File: config.mk
export PLATFORM = asap7
export DESIGN_NAME = tt_um_nasser_hadi_dbnc
export DESIGN_NICKNAME = d
export VERILOG_FILES = /design/src/rtl/nasser_hadi_pkg.sv /design/src/rtl/nasser_hadi_dbnc_ch.sv /design/src/rtl/tt_um_nasser_hadi_dbnc.sv
export SDC_FILE = /design/constraint.sdc
export NUM_CORES = 1
export LEC_CHECK = 0
export BUFFER_PORTS_ARGS = -buffer_cell BUFx2_ASAP7_75t_R
export CORE_UTILIZATION = 45
export CORNER = BC
export CTS_CLUSTER_SIZE = 12
export DETAILED_ROUTE_END_ITERATION = 8
export GPL_TIMING_DRIVEN = 0
export PLACE_DENSITY = 0.62
export SYNTH_ARGS = -nofsm -noshare
export SYNTH_HDL_FRONTEND = slang
export SYNTH_HIERARCHICAL = 1
export SYNTH_MINIMUM_KEEP_SIZE = 0
export SYNTH_SLANG_ARGS = --single-unit
File: constraint.sdc
# times in ps, capacitances in fF
create_clock -name clk -period 170 [get_ports clk]
set_input_delay 25.5 -clock clk [delete_from_list [all_inputs] [get_ports clk]]
set_output_delay 25.5 -clock clk [all_outputs]
set_load 5 [all_outputs]
File: src/rtl/nasser_hadi_pkg.sv
// Shared definitions for the debounced A/B/C input conditioning stage:
// per-channel FSM encoding and default timing parameters.
package nasser_hadi_pkg;

   typedef enum logic [1:0] {
      STABLE_LO = 2'd0,
      WAIT_HI   = 2'd1,
      STABLE_HI = 2'd2,
      WAIT_LO   = 2'd3
   } db_state_t;

   localparam int DEF_SYNC_STAGES = 2;
   localparam int DEF_DB_CYCLES   = 4;

endpackage

File: src/rtl/nasser_hadi_dbnc_ch.sv
// One debounce channel: synchronizer chain, debounce FSM with counter and
// registered output level; chg_p/wait_p flag the FSM's next-state outcome.
module nasser_hadi_dbnc_ch
   import nasser_hadi_pkg::*;
#(
   parameter int SYNC_STAGES = DEF_SYNC_STAGES,
   parameter int DB_CYCLES   = DEF_DB_CYCLES,
   parameter int CW          = $clog2(DB_CYCLES) + 1
) (
   input  logic clk,
   input  logic rst_n,
   input  logic raw,
   output logic q,
   output logic chg_p,
   output logic wait_p
);

   localparam logic [CW-1:0] CNT_LAST = CW'(DB_CYCLES - 1);

   logic [SYNC_STAGES-1:0] sync_reg;
   logic                   s;
   db_state_t              state_reg;
   logic [CW-1:0]          cnt_reg;
   logic                   cnt_done;

   always_ff @(posedge clk or negedge rst_n) begin
      if (!rst_n) begin
         sync_reg <= '0;
      end else begin
         sync_reg <= {sync_reg[SYNC_STAGES-2:0], raw};
      end
   end

   assign s        = sync_reg[SYNC_STAGES-1];
   assign cnt_done = (cnt_reg == CNT_LAST);

   always_ff @(posedge clk or negedge rst_n) begin
      if (!rst_n) begin
         state_reg <= STABLE_LO;
         cnt_reg   <= '0;
         q         <= 1'b0;
      end else begin
         case (state_reg)
            STABLE_LO: begin
               if (s) begin
                  state_reg <= WAIT_HI;
                  cnt_reg   <= CW'(1);
               end else begin
                  cnt_reg   <= '0;
               end
            end
            WAIT_HI: begin
               if (!s) begin
                  state_reg <= STABLE_LO;
                  cnt_reg   <= '0;
               end else if (cnt_done) begin
                  state_reg <= STABLE_HI;
                  cnt_reg   <= '0;
                  q         <= 1'b1;
               end else begin
                  cnt_reg   <= cnt_reg + CW'(1);
               end
            end
            STABLE_HI: begin
               if (!s) begin
                  state_reg <= WAIT_LO;
                  cnt_reg   <= CW'(1);
               end else begin
                  cnt_reg   <= '0;
               end
            end
            WAIT_LO: begin
               if (s) begin
                  state_reg <= STABLE_HI;
                  cnt_reg   <= '0;
               end else if (cnt_done) begin
                  state_reg <= STABLE_LO;
                  cnt_reg   <= '0;
                  q         <= 1'b0;
               end else begin
                  cnt_reg   <= cnt_reg + CW'(1);
               end
            end
            default: begin
               state_reg <= STABLE_LO;
               cnt_reg   <= '0;
               q         <= 1'b0;
            end
         endcase
      end
   end

   // Flags describe the edge about to happen so the top can register them in
   // step with q and the state itself.
   assign chg_p  = ((state_reg == WAIT_HI) &&  s && cnt_done) ||
                   ((state_reg == WAIT_LO) && !s && cnt_done);
   assign wait_p = ((state_reg == STABLE_LO) &&  s) ||
                   ((state_reg == STABLE_HI) && !s) ||
                   ((state_reg == WAIT_HI)   &&  s && !cnt_done) ||
                   ((state_reg == WAIT_LO)   && !s && !cnt_done);

endmodule

File: src/rtl/tt_um_nasser_hadi_dbnc.sv
// Three independent debounce channels for the A/B/C pipeline inputs, with a
// registered any-change strobe and any-channel-waiting indicator.
module tt_um_nasser_hadi_dbnc
   import nasser_hadi_pkg::*;
#(
   parameter int SYNC_STAGES = DEF_SYNC_STAGES,
   parameter int DB_CYCLES   = DEF_DB_CYCLES,
   parameter int CW          = $clog2(DB_CYCLES) + 1
) (
   input  logic clk,
   input  logic rst_n,
   input  logic a_raw,
   input  logic b_raw,
   input  logic c_raw,
   output logic A,
   output logic B,
   output logic C,
   output logic chg,
   output logic busy
);

   logic [2:0] raw_vec;
   logic [2:0] q_vec;
   logic [2:0] chg_vec;
   logic [2:0] wait_vec;

   assign raw_vec = {c_raw, b_raw, a_raw};

   generate
      for (genvar gi = 0; gi < 3; gi++) begin : g_ch
         nasser_hadi_dbnc_ch #(
            .SYNC_STAGES(SYNC_STAGES),
            .DB_CYCLES  (DB_CYCLES),
            .CW         (CW)
         ) u_ch (
            .clk   (clk),
            .rst_n (rst_n),
            .raw   (raw_vec[gi]),
            .q     (q_vec[gi]),
            .chg_p (chg_vec[gi]),
            .wait_p(wait_vec[gi])
         );
      end
   endgenerate

   assign A = q_vec[0];
   assign B = q_vec[1];
   assign C = q_vec[2];

   always_ff @(posedge clk or negedge rst_n) begin
      if (!rst_n) begin
         chg  <= 1'b0;
         busy <= 1'b0;
      end else begin
         chg  <= |chg_vec;
         busy <= |wait_vec;
      end
   end

endmodule

Yosys cells after proc, flatten, opt, wreduce, memory -nomap -nowiden:

Index checks and enable logic that the tools add are counted.

* flip-flop bits (word level): 26
* bits of input ports: 5
* output and inout bits: 5
* logic and storage cells: 163

* add/sub/neg operators: 3
* equality and inequality tests: 36
* mux-type cells: 54
* reduce and logical (&&, ||, !) cells: 56

Operators by type and width (number)
* two-way mux 2 bit: 18
* one-hot mux 3 bit (4 select lines): 3
* two-way mux 3 bit: 9
* logical AND 1 bit: 24
* != test 2 x 1 -> 1 bit, second input constant: 12
* one-hot mux 2 bit (4 select lines): 3
* two-way mux 1 bit: 18
* AND reduction 5 bit: 3
* == test 2 bit, second input constant: 6
* logical OR 1 bit: 12
* != test 2 bit, second input constant: 6
* AND reduction 4 bit: 3
* adder 3 x 1 -> 3 bit, second input constant: 3
* == test 3 x 2 -> 1 bit, second input constant: 3
* != test 3 x 1 -> 1 bit, second input constant: 3
* != test 3 bit, second input constant: 3
* == test 2 x 1 -> 1 bit, second input constant: 3
* logical NOT 1 bit: 6
* logical NOT 2 bit: 3
* one-hot mux 1 bit (2 select lines): 3
* nonzero test 2 bit: 3
* OR reduction 3 bit: 2

Depth between registers and ports, before layout:

Gate-level depths: netlist of run 1.

* depth after elaboration: 6
* gate-level depth with buffers: 4
* depth with buffers taken out: 4

Hierarchy:

The synthesis of run 1 kept the hierarchy.

By module, submodules not included
* nasser_hadi_dbnc_ch: times used 3, cells an instance 31, area each 5.176 µm², sequential area each 3.033 µm²
* tt_um_nasser_hadi_dbnc: times used 1, cells an instance 7, area each 1.094 µm², sequential area each 0.758 µm²

Worst setup path before layout of run 1:

OpenSTA, ideal clock, no wires.

* path kind: register to register
* start: register g_ch[2].u_ch.cnt_reg[2]
* end: register busy
* library setup time: 5.6 ps
* arrival time: 128.2 ps
* data required time: 164.4 ps
* slack: 36.2 ps
* cell stages (with the launch flop): 5
* buffers on the path: 0
* clock period less this slack: 133.8 ps
* cells stage by stage: DFFASRHQNx1 > INVx2 > OR4x1 > AND2x2 > OR3x2

* cells in the longest elaborated chain, start to end: 6
* elaborated cells on any way between the ends: 7
* those cells by class: eq/ne: 1; reduce/logical: 6

RTL lines
* start: declaration: RTL line nasser_hadi_dbnc_ch.sv:23 `logic [CW-1:0] cnt_reg;`
* start signal: assignment: RTL line nasser_hadi_dbnc_ch.sv:61 `cnt_reg <= cnt_reg + CW'(1);`
* start signal: assignment: RTL line nasser_hadi_dbnc_ch.sv:81 `cnt_reg <= cnt_reg + CW'(1);`
* == test 3 x 2 -> 1 bit (*): RTL line nasser_hadi_dbnc_ch.sv:35 `assign cnt_done = (cnt_reg == CNT_LAST);`
* logical NOT 1 bit (*): RTL line nasser_hadi_dbnc_ch.sv:99, nasser_hadi_dbnc_ch.sv:100
* logical AND 1 bit: RTL line nasser_hadi_dbnc_ch.sv:99 `((state_reg == WAIT_HI) && s && !cnt_done) ||`
* logical OR 1 bit: RTL line nasser_hadi_dbnc_ch.sv:98 `((state_reg == STABLE_HI) && !s) ||`
* logical OR 1 bit (*): RTL line nasser_hadi_dbnc_ch.sv:99
* via wait_vec[2]: RTL line tt_um_nasser_hadi_dbnc.sv:25 `logic [2:0] wait_vec;`
* OR reduction 3 bit (*): RTL line tt_um_nasser_hadi_dbnc.sv:56 `busy <= |wait_vec;`
* end signal: assignment: RTL line tt_um_nasser_hadi_dbnc.sv:56
* end: declaration: RTL line tt_um_nasser_hadi_dbnc.sv:19 `output logic busy`

Mark *: on every way through the listed nets, which the timed path passes. The rest lies on a longest branch.
A chain may end at the register's enable or synchronous reset.

Worst setup path in the final report of run 1:

* start: register g_ch[0].u_ch.q
* end: output port A

RTL lines
* start: declaration: RTL line nasser_hadi_dbnc_ch.sv:13 `output logic q,`
* start signal: assignment: RTL line nasser_hadi_dbnc_ch.sv:41 `q <= 1'b0;`
* start signal: assignment: RTL line nasser_hadi_dbnc_ch.sv:59 `q <= 1'b1;`
* start signal: assignment: RTL line nasser_hadi_dbnc_ch.sv:79 `q <= 1'b0;`
* end: declaration: RTL line tt_um_nasser_hadi_dbnc.sv:15 `output logic A,`

No word-level cell between the ends.

==> results of run 1 <==
## per-stage QoR
step	power [mW]	instances	util [%]	instance area, um^2	worst slack, ps
5_1_grt	0.786	186	56.6	20.3	19.7
4_1_cts	0.763	186	56.6	20.3	24.3
2_1_floorplan	0.623	122	-	17.6	36.2
3_5_place_dp	0.664	175	54.3	19.5	30.9
3_3_place_gp	0.657	175	54.3	19.5	31.3
6_report	0.759	186	56.6	20.3	25.6
## layer usage
layer	global-route usage, %	vias up	part of all wire, %
M2	9.30	538	39
M1	-	386	-
M4	1.76	6	5.5
M5	1.72	0	1.8
M7	0	-	0
M3	9.47	28	53
M6	0	0	0
## where the power goes
| group | leakage (nW) | switching, mW | internal (mW) |
|---|---|---|---|
| Combinational | 5.46 | 0.133 | 0.165 |
| Clock | 0.179 | 0.0704 | 0.0278 |
| Sequential | 2.91 | 0.0787 | 0.285 |
## layout make-up
class	count	area share, %
Tie cell	26	5.60
Clock buffer	3	1.08
Multi-Input combinational cell	50	27.9
Tap cell	44	6.31
Clock inverter	1	0.359
Sequential cell	26	48.5
Timing Repair Buffer	16	5.74
Inverter	20	4.52
## final timing paths
kind                                                    startpoint                                  to  slack (ps)  cells after the start
worst max-delay path                    g_ch[0].u_ch/q$_DFFE_PN0P_                                   A          26                      2
min in group asynchronous                                    rst_n   g_ch[1].u_ch/cnt_reg[0]$_DFF_PN0_           7                      2
worst min register to register  g_ch[1].u_ch/sync_reg[0]$_DFF_PN0_  g_ch[1].u_ch/sync_reg[1]$_DFF_PN0_          32                      1
worst min-delay path                                         a_raw  g_ch[0].u_ch/sync_reg[0]$_DFF_PN0_           7                      3
worst max register to register   g_ch[0].u_ch/cnt_reg[0]$_DFF_PN0_                      busy$_DFF_PN0_          28                      3
max in group asynchronous                                    rst_n          g_ch[0].u_ch/q$_DFFE_PN0P_         145                      2
## worst max-delay path, stage by stage (launching register included)
cell and delay, ps:
DFFASRHQNx1 52, INVx1 9, BUFx2 20
## logic make-up after synthesis
logic type,count (synthesis)
AOI/OAI and AO/OA,12
xor gates and xnor gates,6
buffers and inverters,20
DFF,26
other,4
and+or+nand+nor,32
## timing repair
item	in CTS	in global routing
hold endpoints to repair	29	0
hold buffers	7	0
resized for setup	0	0
## placed cells by master (no fill, tap or decap)
| cell | instances |
|---|---|
| BUFx2 | 19 |
| AOI211x1 | 3 |
| DFFASRHQNx1 | 26 |
| INVx3 | 1 |
| XOR2x2 | 6 |
| OR2x2 | 3 |
| OR3x2 | 2 |
| AOI21x1 | 3 |
| NOR2x1 | 3 |
| INVx2 | 3 |
| TIEHIx1 | 26 |
| OA21x2 | 6 |
| AND4x2 | 9 |
| INVx1 | 17 |
| AND5x1 | 3 |
| AND2x2 | 6 |
| AND3x1 | 3 |
| OR4x1 | 3 |
==> impl_results.md, run 1 <==
* # diodes at 0
* Gpl congestion at 0.487
* Slew Limit Fails at 0
* Area of the multi-input gates at 5.67 um^2
* Chip width at ~8.1 um
* First drt pass iteration count at 3
* Minimum clock period at 144 ps
* Critical Path End Type: primary output
* Biggest area consumer among synthesized cells: DFFASRHQNx1
* Sequential area share after synthesis at 59.3%
* Asr flop ratio synth at 100%
* Status: complete, no violations
* Most common cell in the netlist: DFFASRHQNx1
* WL M2 at roughly 85 um
* Hold WS at 7.16 ps
* Max FFs per register at 9
* Deepest clock path buffer count at 2
* Max_cap viols at 0
* Final Hold Viols at 0
* Worst-path clk slew at 32 ps
* Core area at 35.9 um^2
* Setup crit start kind: register
* Register area at 9.86 um^2
* # fillers at 196
* Largest family of logic cells by synthesized area: simple AND/OR/NAND/NOR gates
* Initial DRC count at 7
* Worst vdd ir at 8.95 mV
* Fin crit share at 84.9%
* Synth top area share at 59.3%
* Area Growth Syn to Fin at 22.3%
* First-pass GRT wire length at 378 um
* Die area at 65.2 um^2
* Post-CTS Setup Repair Bufs at 0
* Routed WL at roughly 220 um
* Unrepaired setup endpoints after global routing: no
* M4 WL at 12 um
* Yosys reg bits at 26
* Total Neg Setup Slack at 0 ps
* Fmax at around 6900 MHz
* M3 WL at 116 um
* Hold crit path type: input port to register
* Standard-cell row count at 22
* Chip height at 8.08 um
* Root Driver: BUFx2
* Ratio of cells with drive above 1 in the final layout at 38.7%
* CP Class: register to primary output
* Synth top cells by count: DFFASRHQNx1 (26), INVx1 (17), AND4x2 (9)
* WP data arrival at around 120 ps
* CTS H-tree depth at 1
* CP max FO at 3
* Worst-Skew Late Latency at 37 ps
* Number of CTS-inserted buffers at 3
* Most area-consuming cells after synthesis: DFFASRHQNx1 (59%), AND4x2 (6.3%), XOR2x2 (5.8%)
* CTS tree: built
* P_leak at 8.55 nW
* Compound-cell area share of the yosys netlist at ~8.9%
* Synth Cell Area at 16.6 um^2
* Yosys warns at 35
* CP required at 145 ps
* # nets final at 148
* Vias at 958
* Syn Area/Cell at 0.166 um^2
* Vias in the first global route at 913
* Residual DRC at 0
* Initial core utilization at 46.3%
* PortBufs at 9
* Wirelength per Cell at 1.18 um
* Yosys cell types at 16
* Xor/xnor cell area share of the yosys netlist at 5.79%
* Via density at 5.15
* Post-DRT Antenna Nets at 0
* Clk sinks at 26
* Clock Skew at 3.47 ps
* Final setup violation count at 0
* Worst-Margin Slew at about 81 ps
* Total GRT Usage at 4.54%
* Post-DP HPWL at between 150 and 200 um
* Post-synth top flop: DFFASRHQNx1
* Relative slew slack at 74.8%
* Largest net degree at the start of global routing at 27
* Pwr Density at 37400 nW/um^2
* Synthesized netlist cell count at 100
* Post-synthesis adder-cell area fraction at 0%
* Top Ports at 10
* GRT Residual Overflow at 0
* Simple-gate share of the synthesized area at 19.4%
No activity file was read; power rests on OpenSTA's default activity.
==> run 2, diff against run 1 <==
==> constraint.sdc (replaced) <==
# times in ps, capacitances in fF
create_clock -name clk -period 140 [get_ports clk]
set_input_delay 21 -clock clk [delete_from_list [all_inputs] [get_ports clk]]
set_output_delay 21 -clock clk [all_outputs]
set_load 5 [all_outputs]
==> impl_results.md, run 2 (synthesized netlist as in run 1, its figures left out) <==
* Chip width at 8.08 um (unchanged)
* CTS resizes at 0 (unchanged)
* Ratio of cells with drive above 1 in the final layout at 45.3% (+6.6 points)
* Worst vdd ir at 11.7 mV (+30%)
* Standard-cell row count at 22 (unchanged)
* Unrepaired setup endpoints after global routing: yes
* Final worst setup slack at 1.97 ps (-23.6 ps)
* Clk sinks at 26 (unchanged)
* Final Power at 1.00 mW (+32%)
* Internal Power at 642 uW (+35%)
* Switching pwr at 360 uW (+28%)
* Via density at 5.11 (-0.72%)
* Final Hold Viols at 0 (unchanged)
* Total GRT Usage at 4.79% (+0.25 points)
* Slew Limit Fails at 0 (unchanged)
* Top Ports at 10 (unchanged)
* Initial DRC count at 3 (-4)
* Area Growth Syn to Fin at 31.2%
* CTS tree: built
* Root Driver: BUFx2
* Relative slew slack at 74.0% (-0.84 points)
* CTS H-tree depth at 1 (unchanged)
* Worst-path clk slew at 32 ps (about the same)
* GRT Residual Overflow at 0 (unchanged)
* Routed WL at 241 um (+10%)
* Final setup violation count at 0 (unchanged)
* PortBufs at 9 (unchanged)
* Status: complete, no violations
* # diodes at 0 (unchanged)
* Flop pwr share at 41.1% (-6.8 points)
* Vias at 1038 (+8.4%)
* Pwr Density at 46000 nW/um^2 (+23%)
* Fmax at 7240 MHz
* Hold crit path type: input port to register
* DP Worst Slack at 0.888 ps (-30.0 ps)
* # nets final at 165 (+11%)
* Die area at 65.2 um^2 (unchanged)
* Switching share of total power at 35.9% (-1.2 points)
* P_leak at 10.3 nW (+21%)
* Combinational power share at 47.0% (+7.8 points)
* Minimum clock period at approximately 140 ps
* Setup crit start kind: register
* Area post-placement at 19.5 um^2 (unchanged)
* Max FFs per register at 9 (unchanged)
* Placed insts at 175 (unchanged)
* Max_cap viols at 0 (unchanged)
* Initial core utilization at 46.3% (unchanged)
* Most frequent cells in the layout: DFFASRHQNx1 (26), TIEHIx1 (26), BUFx2 (19)
* Layout Utilization at 60.7% (+4.1 points)
* Post-DRT Antenna Nets at 0 (unchanged)
* First drt pass iteration count at 2 (-1)
* Critical Path End Type: register
* CP Class: register to register
* Fin cells at 203 (+9.1%)
* Core area at 35.9 um^2 (unchanged)
* First-pass GRT wire length at 400 um (+5.8%)
* Finished Cell Area at 21.8 um^2 (+7.3%)
* Fin crit share at 98.6%
* CP required at 178 ps (+34 ps)
* Residual DRC at 0 (unchanged)
* Deepest clock path buffer count at 2 (unchanged)
* Number of CTS-inserted buffers at 3 (unchanged)
* Clock Skew at 3.36 ps (-0.115 ps)
* CP max FO at 4 (+1)
* Chip height at 8.08 um (unchanged)
* Worst-Skew Late Latency at 37 ps (about the same)
* Wirelength per Cell at 1.19 um (+0.83%)
* Vias in the first global route at 963 (+5.5%)
* Post-DP HPWL at 165 um (unchanged)
* Largest net degree at the start of global routing at 27 (unchanged)
* Clock power share at 11.9% (-1.0 points)
* Gpl congestion at 0.487 (unchanged)
* WP data arrival at 176 ps (+57 ps)
* Worst-Margin Slew at 83.2 ps (+2.70 ps)
[run 2: area by class of cell]
| type | instances | area [um^2] |
|---|---|---|
| inverter | 20 | 0.919 |
| sequential | 26 | 9.86 |
| clock buffer | 3 | 0.219 |
| multi-input combinational | 50 | 5.67 |
| tap | 44 | 1.28 |
| tie | 26 | 1.14 |
| fill | 191 | 14.1 |
| clock inverter | 1 | 0.0729 |
| timing repair buffer | 33 | 2.65 |
[run 2: power groups by stage]
| stage | Combinational (mW) | Clock [mW] | Sequential, mW |
|---|---|---|---|
| final | 0.472 | 0.119 | 0.412 |
| after global routing | 0.492 | 0.129 | 0.417 |
| after CTS | 0.429 | 0.122 | 0.421 |
| after detailed placement | 0.357 | 0 | 0.449 |
| after global placement | 0.352 | 0 | 0.446 |
| after floorplan | 0.318 | 0 | 0.439 |
[run 2: worst paths after layout]
check	slack, ps	cells past startpoint	to	startpoint
worst max-delay path	2	3	busy$_DFF_PN0_	g_ch[0].u_ch/state_reg[0]$_DFFE_PN0P_
worst min-delay path	3	3	g_ch[0].u_ch/sync_reg[0]$_DFF_PN0_	a_raw
worst max register to register	2	3	busy$_DFF_PN0_	g_ch[0].u_ch/state_reg[0]$_DFFE_PN0P_
worst min register to register	32	1	g_ch[1].u_ch/sync_reg[1]$_DFF_PN0_	g_ch[1].u_ch/sync_reg[0]$_DFF_PN0_
max in group asynchronous	118	2	g_ch[0].u_ch/q$_DFFE_PN0P_	rst_n
min in group asynchronous	3	2	g_ch[1].u_ch/cnt_reg[1]$_DFF_PN0_	rst_n
[run 2: per-layer routing]
layer | vias to the layer above | track usage, % | wire [um]
M1 | 420 | - | -
M2 | 586 | 9.30 | 90
M3 | 26 | 10.5 | 132
M4 | 6 | 1.83 | 14
M5 | 0 | 1.72 | 4
M6 | 0 | 0 | 0
M7 | - | 0 | 0
[run 2: metrics by stage]
step,hold WS [ps],setup TNS [ps]
6_report,2.77,0
3_5_place_dp,22.1,0
5_1_grt,0.850,-1.16
3_3_place_gp,22.0,0
2_1_floorplan,4.10,0
4_1_cts,2.07,-0.963
[run 2: worst max-delay path, stage by stage (launching register included)]
cell and delay, ps:
DFFASRHQNx1 56, OR4x1 40, AND2x2 20, OR3x2 22
[run 2: timing repair]
| item | 4_1_cts | 5_1_grt |
|---|---|---|
| setup endpoints to repair | 5 | 2 |
| pin swaps | 0 | 2 |
| endpoints found under the hold margin | 29 | 0 |
| setup buffers | 10 | 7 |
| hold buffers | 7 | 0 |
| gates cloned | 0 | 0 |
==> run 3, diff against run 2 <==
--- a/config.mk
+++ b/config.mk
@@ -12,6 +12,7 @@
 export DETAILED_ROUTE_END_ITERATION = 8
 export GPL_TIMING_DRIVEN = 0
 export PLACE_DENSITY = 0.62
+export SETUP_SLACK_MARGIN = 2.0
 export SYNTH_ARGS = -nofsm -noshare
 export SYNTH_HDL_FRONTEND = slang
 export SYNTH_HIERARCHICAL = 1
==> impl_results.md, run 3 (synthesized netlist as in run 1, its figures left out) <==
* Max FFs per register at 9 (unchanged)
* Wirelength per Cell at 1.18 um (-0.45%)
* Buf/Inv on CP at 0 (unchanged)
* Worst-path clk slew at 32 ps (about the same)
* CTS tree: built
* Cell family with most CP delay: flip-flops
* Die area at 65.2 um^2 (unchanged)
* Residual DRC at 0 (unchanged)
* CP required at 165 ps (-13 ps)
* Final worst setup slack at 3.26 ps (+1.30 ps)
* Worst setup path start: g_ch[2].u_ch/sync_reg[1]$_DFF_PN0_
* Final setup violation count at 0 (unchanged)
* Area Growth Syn to Fin at 35.0%
* Worst stage delay on the critical path at 53 ps (-3 ps)
* Fin crit share at 97.7% (-0.93 points)
* Chip width at 8.08 um (unchanged)
* Fin cells at 209 (+3.0%)
* DP Worst Slack at 0.888 ps (unchanged)
* Deepest clock path buffer count at 2 (unchanged)
* WP data arrival at 162 ps (-14 ps)
* GRT Residual Overflow at 0 (unchanged)
* Initial core utilization at 46.3% (unchanged)
* Standard-cell row count at 22 (unchanged)
* DR top layer: M5
* Routed WL at 247 um (+2.5%)
* Critical Path End Type: register
* Worst R2R Start: g_ch[2].u_ch/sync_reg[1]$_DFF_PN0_
* Minimum clock period at 137 ps (-1.30 ps)
* Hold WS at 2.44 ps (-0.322 ps)
* Slew Limit Fails at 0 (unchanged)
* Vias at 1071 (+3.2%)
* Post-DRT Antenna Nets at 0 (unchanged)
* Number of CTS-inserted buffers at 3 (unchanged)
* PortBufs at 9 (unchanged)
* # diodes at 0 (unchanged)
* Levels on crit path at 3 (unchanged)
* Via density at 5.12 (+0.22%)
* Cell count of the worst reg-to-reg path at 3 (unchanged)
* CP max FO at 3 (-1)
* Register area at 9.86 um^2 (unchanged)
* First-pass GRT wire length at 400 um (unchanged)
* Core area at 35.9 um^2 (unchanged)
* CTS H-tree depth at 1 (unchanged)
* WL M2 at 89 um (-1.1%)
* Worst-Skew Late Latency at 37 ps (about the same)
* Worst path slowest cell: DFFASRHQNx1
* Unrepaired setup endpoints after global routing: yes
* Final Hold Viols at 0 (unchanged)
* Clk sinks at 26 (unchanged)
* Hold crit path type: input port to asynchronous set/reset pin
* Ratio of cells with drive above 1 in the final layout at 47.3% (+2.0 points)
* Most frequent cells in the layout: DFFASRHQNx1 (26), TIEHIx1 (26), BUFx3 (25)
* Total GRT Usage at 4.79% (unchanged)
* Worst-Margin Slew at 85.0 ps (+1.75 ps)
* Final Power at 1.05 mW (+4.7%)
* Initial DRC count at 7 (+4)
* Gpl congestion at 0.487 (unchanged)
* Largest net degree at the start of global routing at 27 (unchanged)
* M3 WL at 137 um (+3.8%)
* Relative slew slack at 73.4% (-0.55 points)
* Fmax at 7310 MHz (+0.95%)
* Placed insts at 175 (unchanged)
* # nets final at 171 (+3.6%)
* Area of the multi-input gates at 5.67 um^2 (unchanged)
* M4 WL at 16 um (+14%)
* Setup crit start kind: register
* Top Ports at 10 (unchanged)
* Chip height at 8.08 um (unchanged)
* Reg-to-Reg End: chg$_DFF_PN0_
* Vias in the first global route at 963 (unchanged)
* Flop-to-flop setup slack at 3 ps (about the same)
* CP Class: register to register
* First drt pass iteration count at 2 (unchanged)
* P_leak at 11.1 nW (+7.2%)
* # fillers at 194 (+1.6%)
* Root Driver: BUFx2
* Max_cap viols at 0 (unchanged)
* Crit path cell chain: XOR2x2 > AND4x2 > OR3x2
* Worst vdd ir at 11.8 mV (+1.3%)
* Clock Skew at 3.40 ps (+0.0437 ps)
* Post-DP HPWL at 165 um (unchanged)
* Status: complete, no violations
* Pwr Density at 46800 nW/um^2 (+1.7%)
* Worst Setup EP: chg$_DFF_PN0_
## run 3: stage by stage
stage	setup TNS, ps	utilization, %	area, um^2
after floorplan	0	-	17.6
after global placement	0	54.3	19.5
after detailed placement	0	54.3	19.5
after CTS	-0.963	59.0	21.2
after global routing	0	62.5	22.4
final	0	62.5	22.4
## run 3: worst min path at each step
stage | from | cells past startpoint | endpoint
2_1_floorplan | rst_n | 0 | busy$_DFF_PN0_
3_3_place_gp | c_raw | 1 | g_ch[2].u_ch/sync_reg[0]$_DFF_PN0_
3_5_place_dp | b_raw | 1 | g_ch[1].u_ch/sync_reg[0]$_DFF_PN0_
4_1_cts | a_raw | 3 | g_ch[0].u_ch/sync_reg[0]$_DFF_PN0_
5_1_grt | c_raw | 3 | g_ch[2].u_ch/sync_reg[0]$_DFF_PN0_
6_report | rst_n | 2 | g_ch[1].u_ch/cnt_reg[1]$_DFF_PN0_
## run 3: routing by layer
layer | vias to the layer above | track usage (%)
M1 | 432 | -
M2 | 594 | 9.30
M3 | 39 | 10.5
M4 | 6 | 1.83
M5 | 0 | 1.72
M6 | 0 | 0
M7 | - | 0
## run 3: worst reg2reg max path: cells and delay by family, from the launching register on
family | cells | stage delay [ps]
simple gates | 2 | 39
xor+xnor | 1 | 33
flops | 1 | 53
## run 3: layout make-up
class,instances,area share [%]
flip-flops and latches,26,43.9
multi-input cells,50,25.3
repair buffers,39,14.6
well taps,44,5.72
tie cells,26,5.07
inverters,20,4.09
clock buffers,3,0.975
clock inverters,1,0.325
## run 3: power breakdown
| part | total, mW | leakage [nW] | internal, mW | switching, mW |
|---|---|---|---|---|
| clock | 0.119 | 0.179 | 0.0338 | 0.0854 |
| sequential | 0.405 | 2.91 | 0.345 | 0.0594 |
| combinational | 0.526 | 7.96 | 0.301 | 0.225 |
## run 3: repair_timing
item                                    in CTS  in global routing
pin swaps                                    1                  4
resized for setup                            0                  3
hold buffers                                 7                  0
endpoints found under the setup margin       5                  5
setup buffers                               10                 13
endpoints found under the hold margin       29                  0
gates cloned                                 0                  0
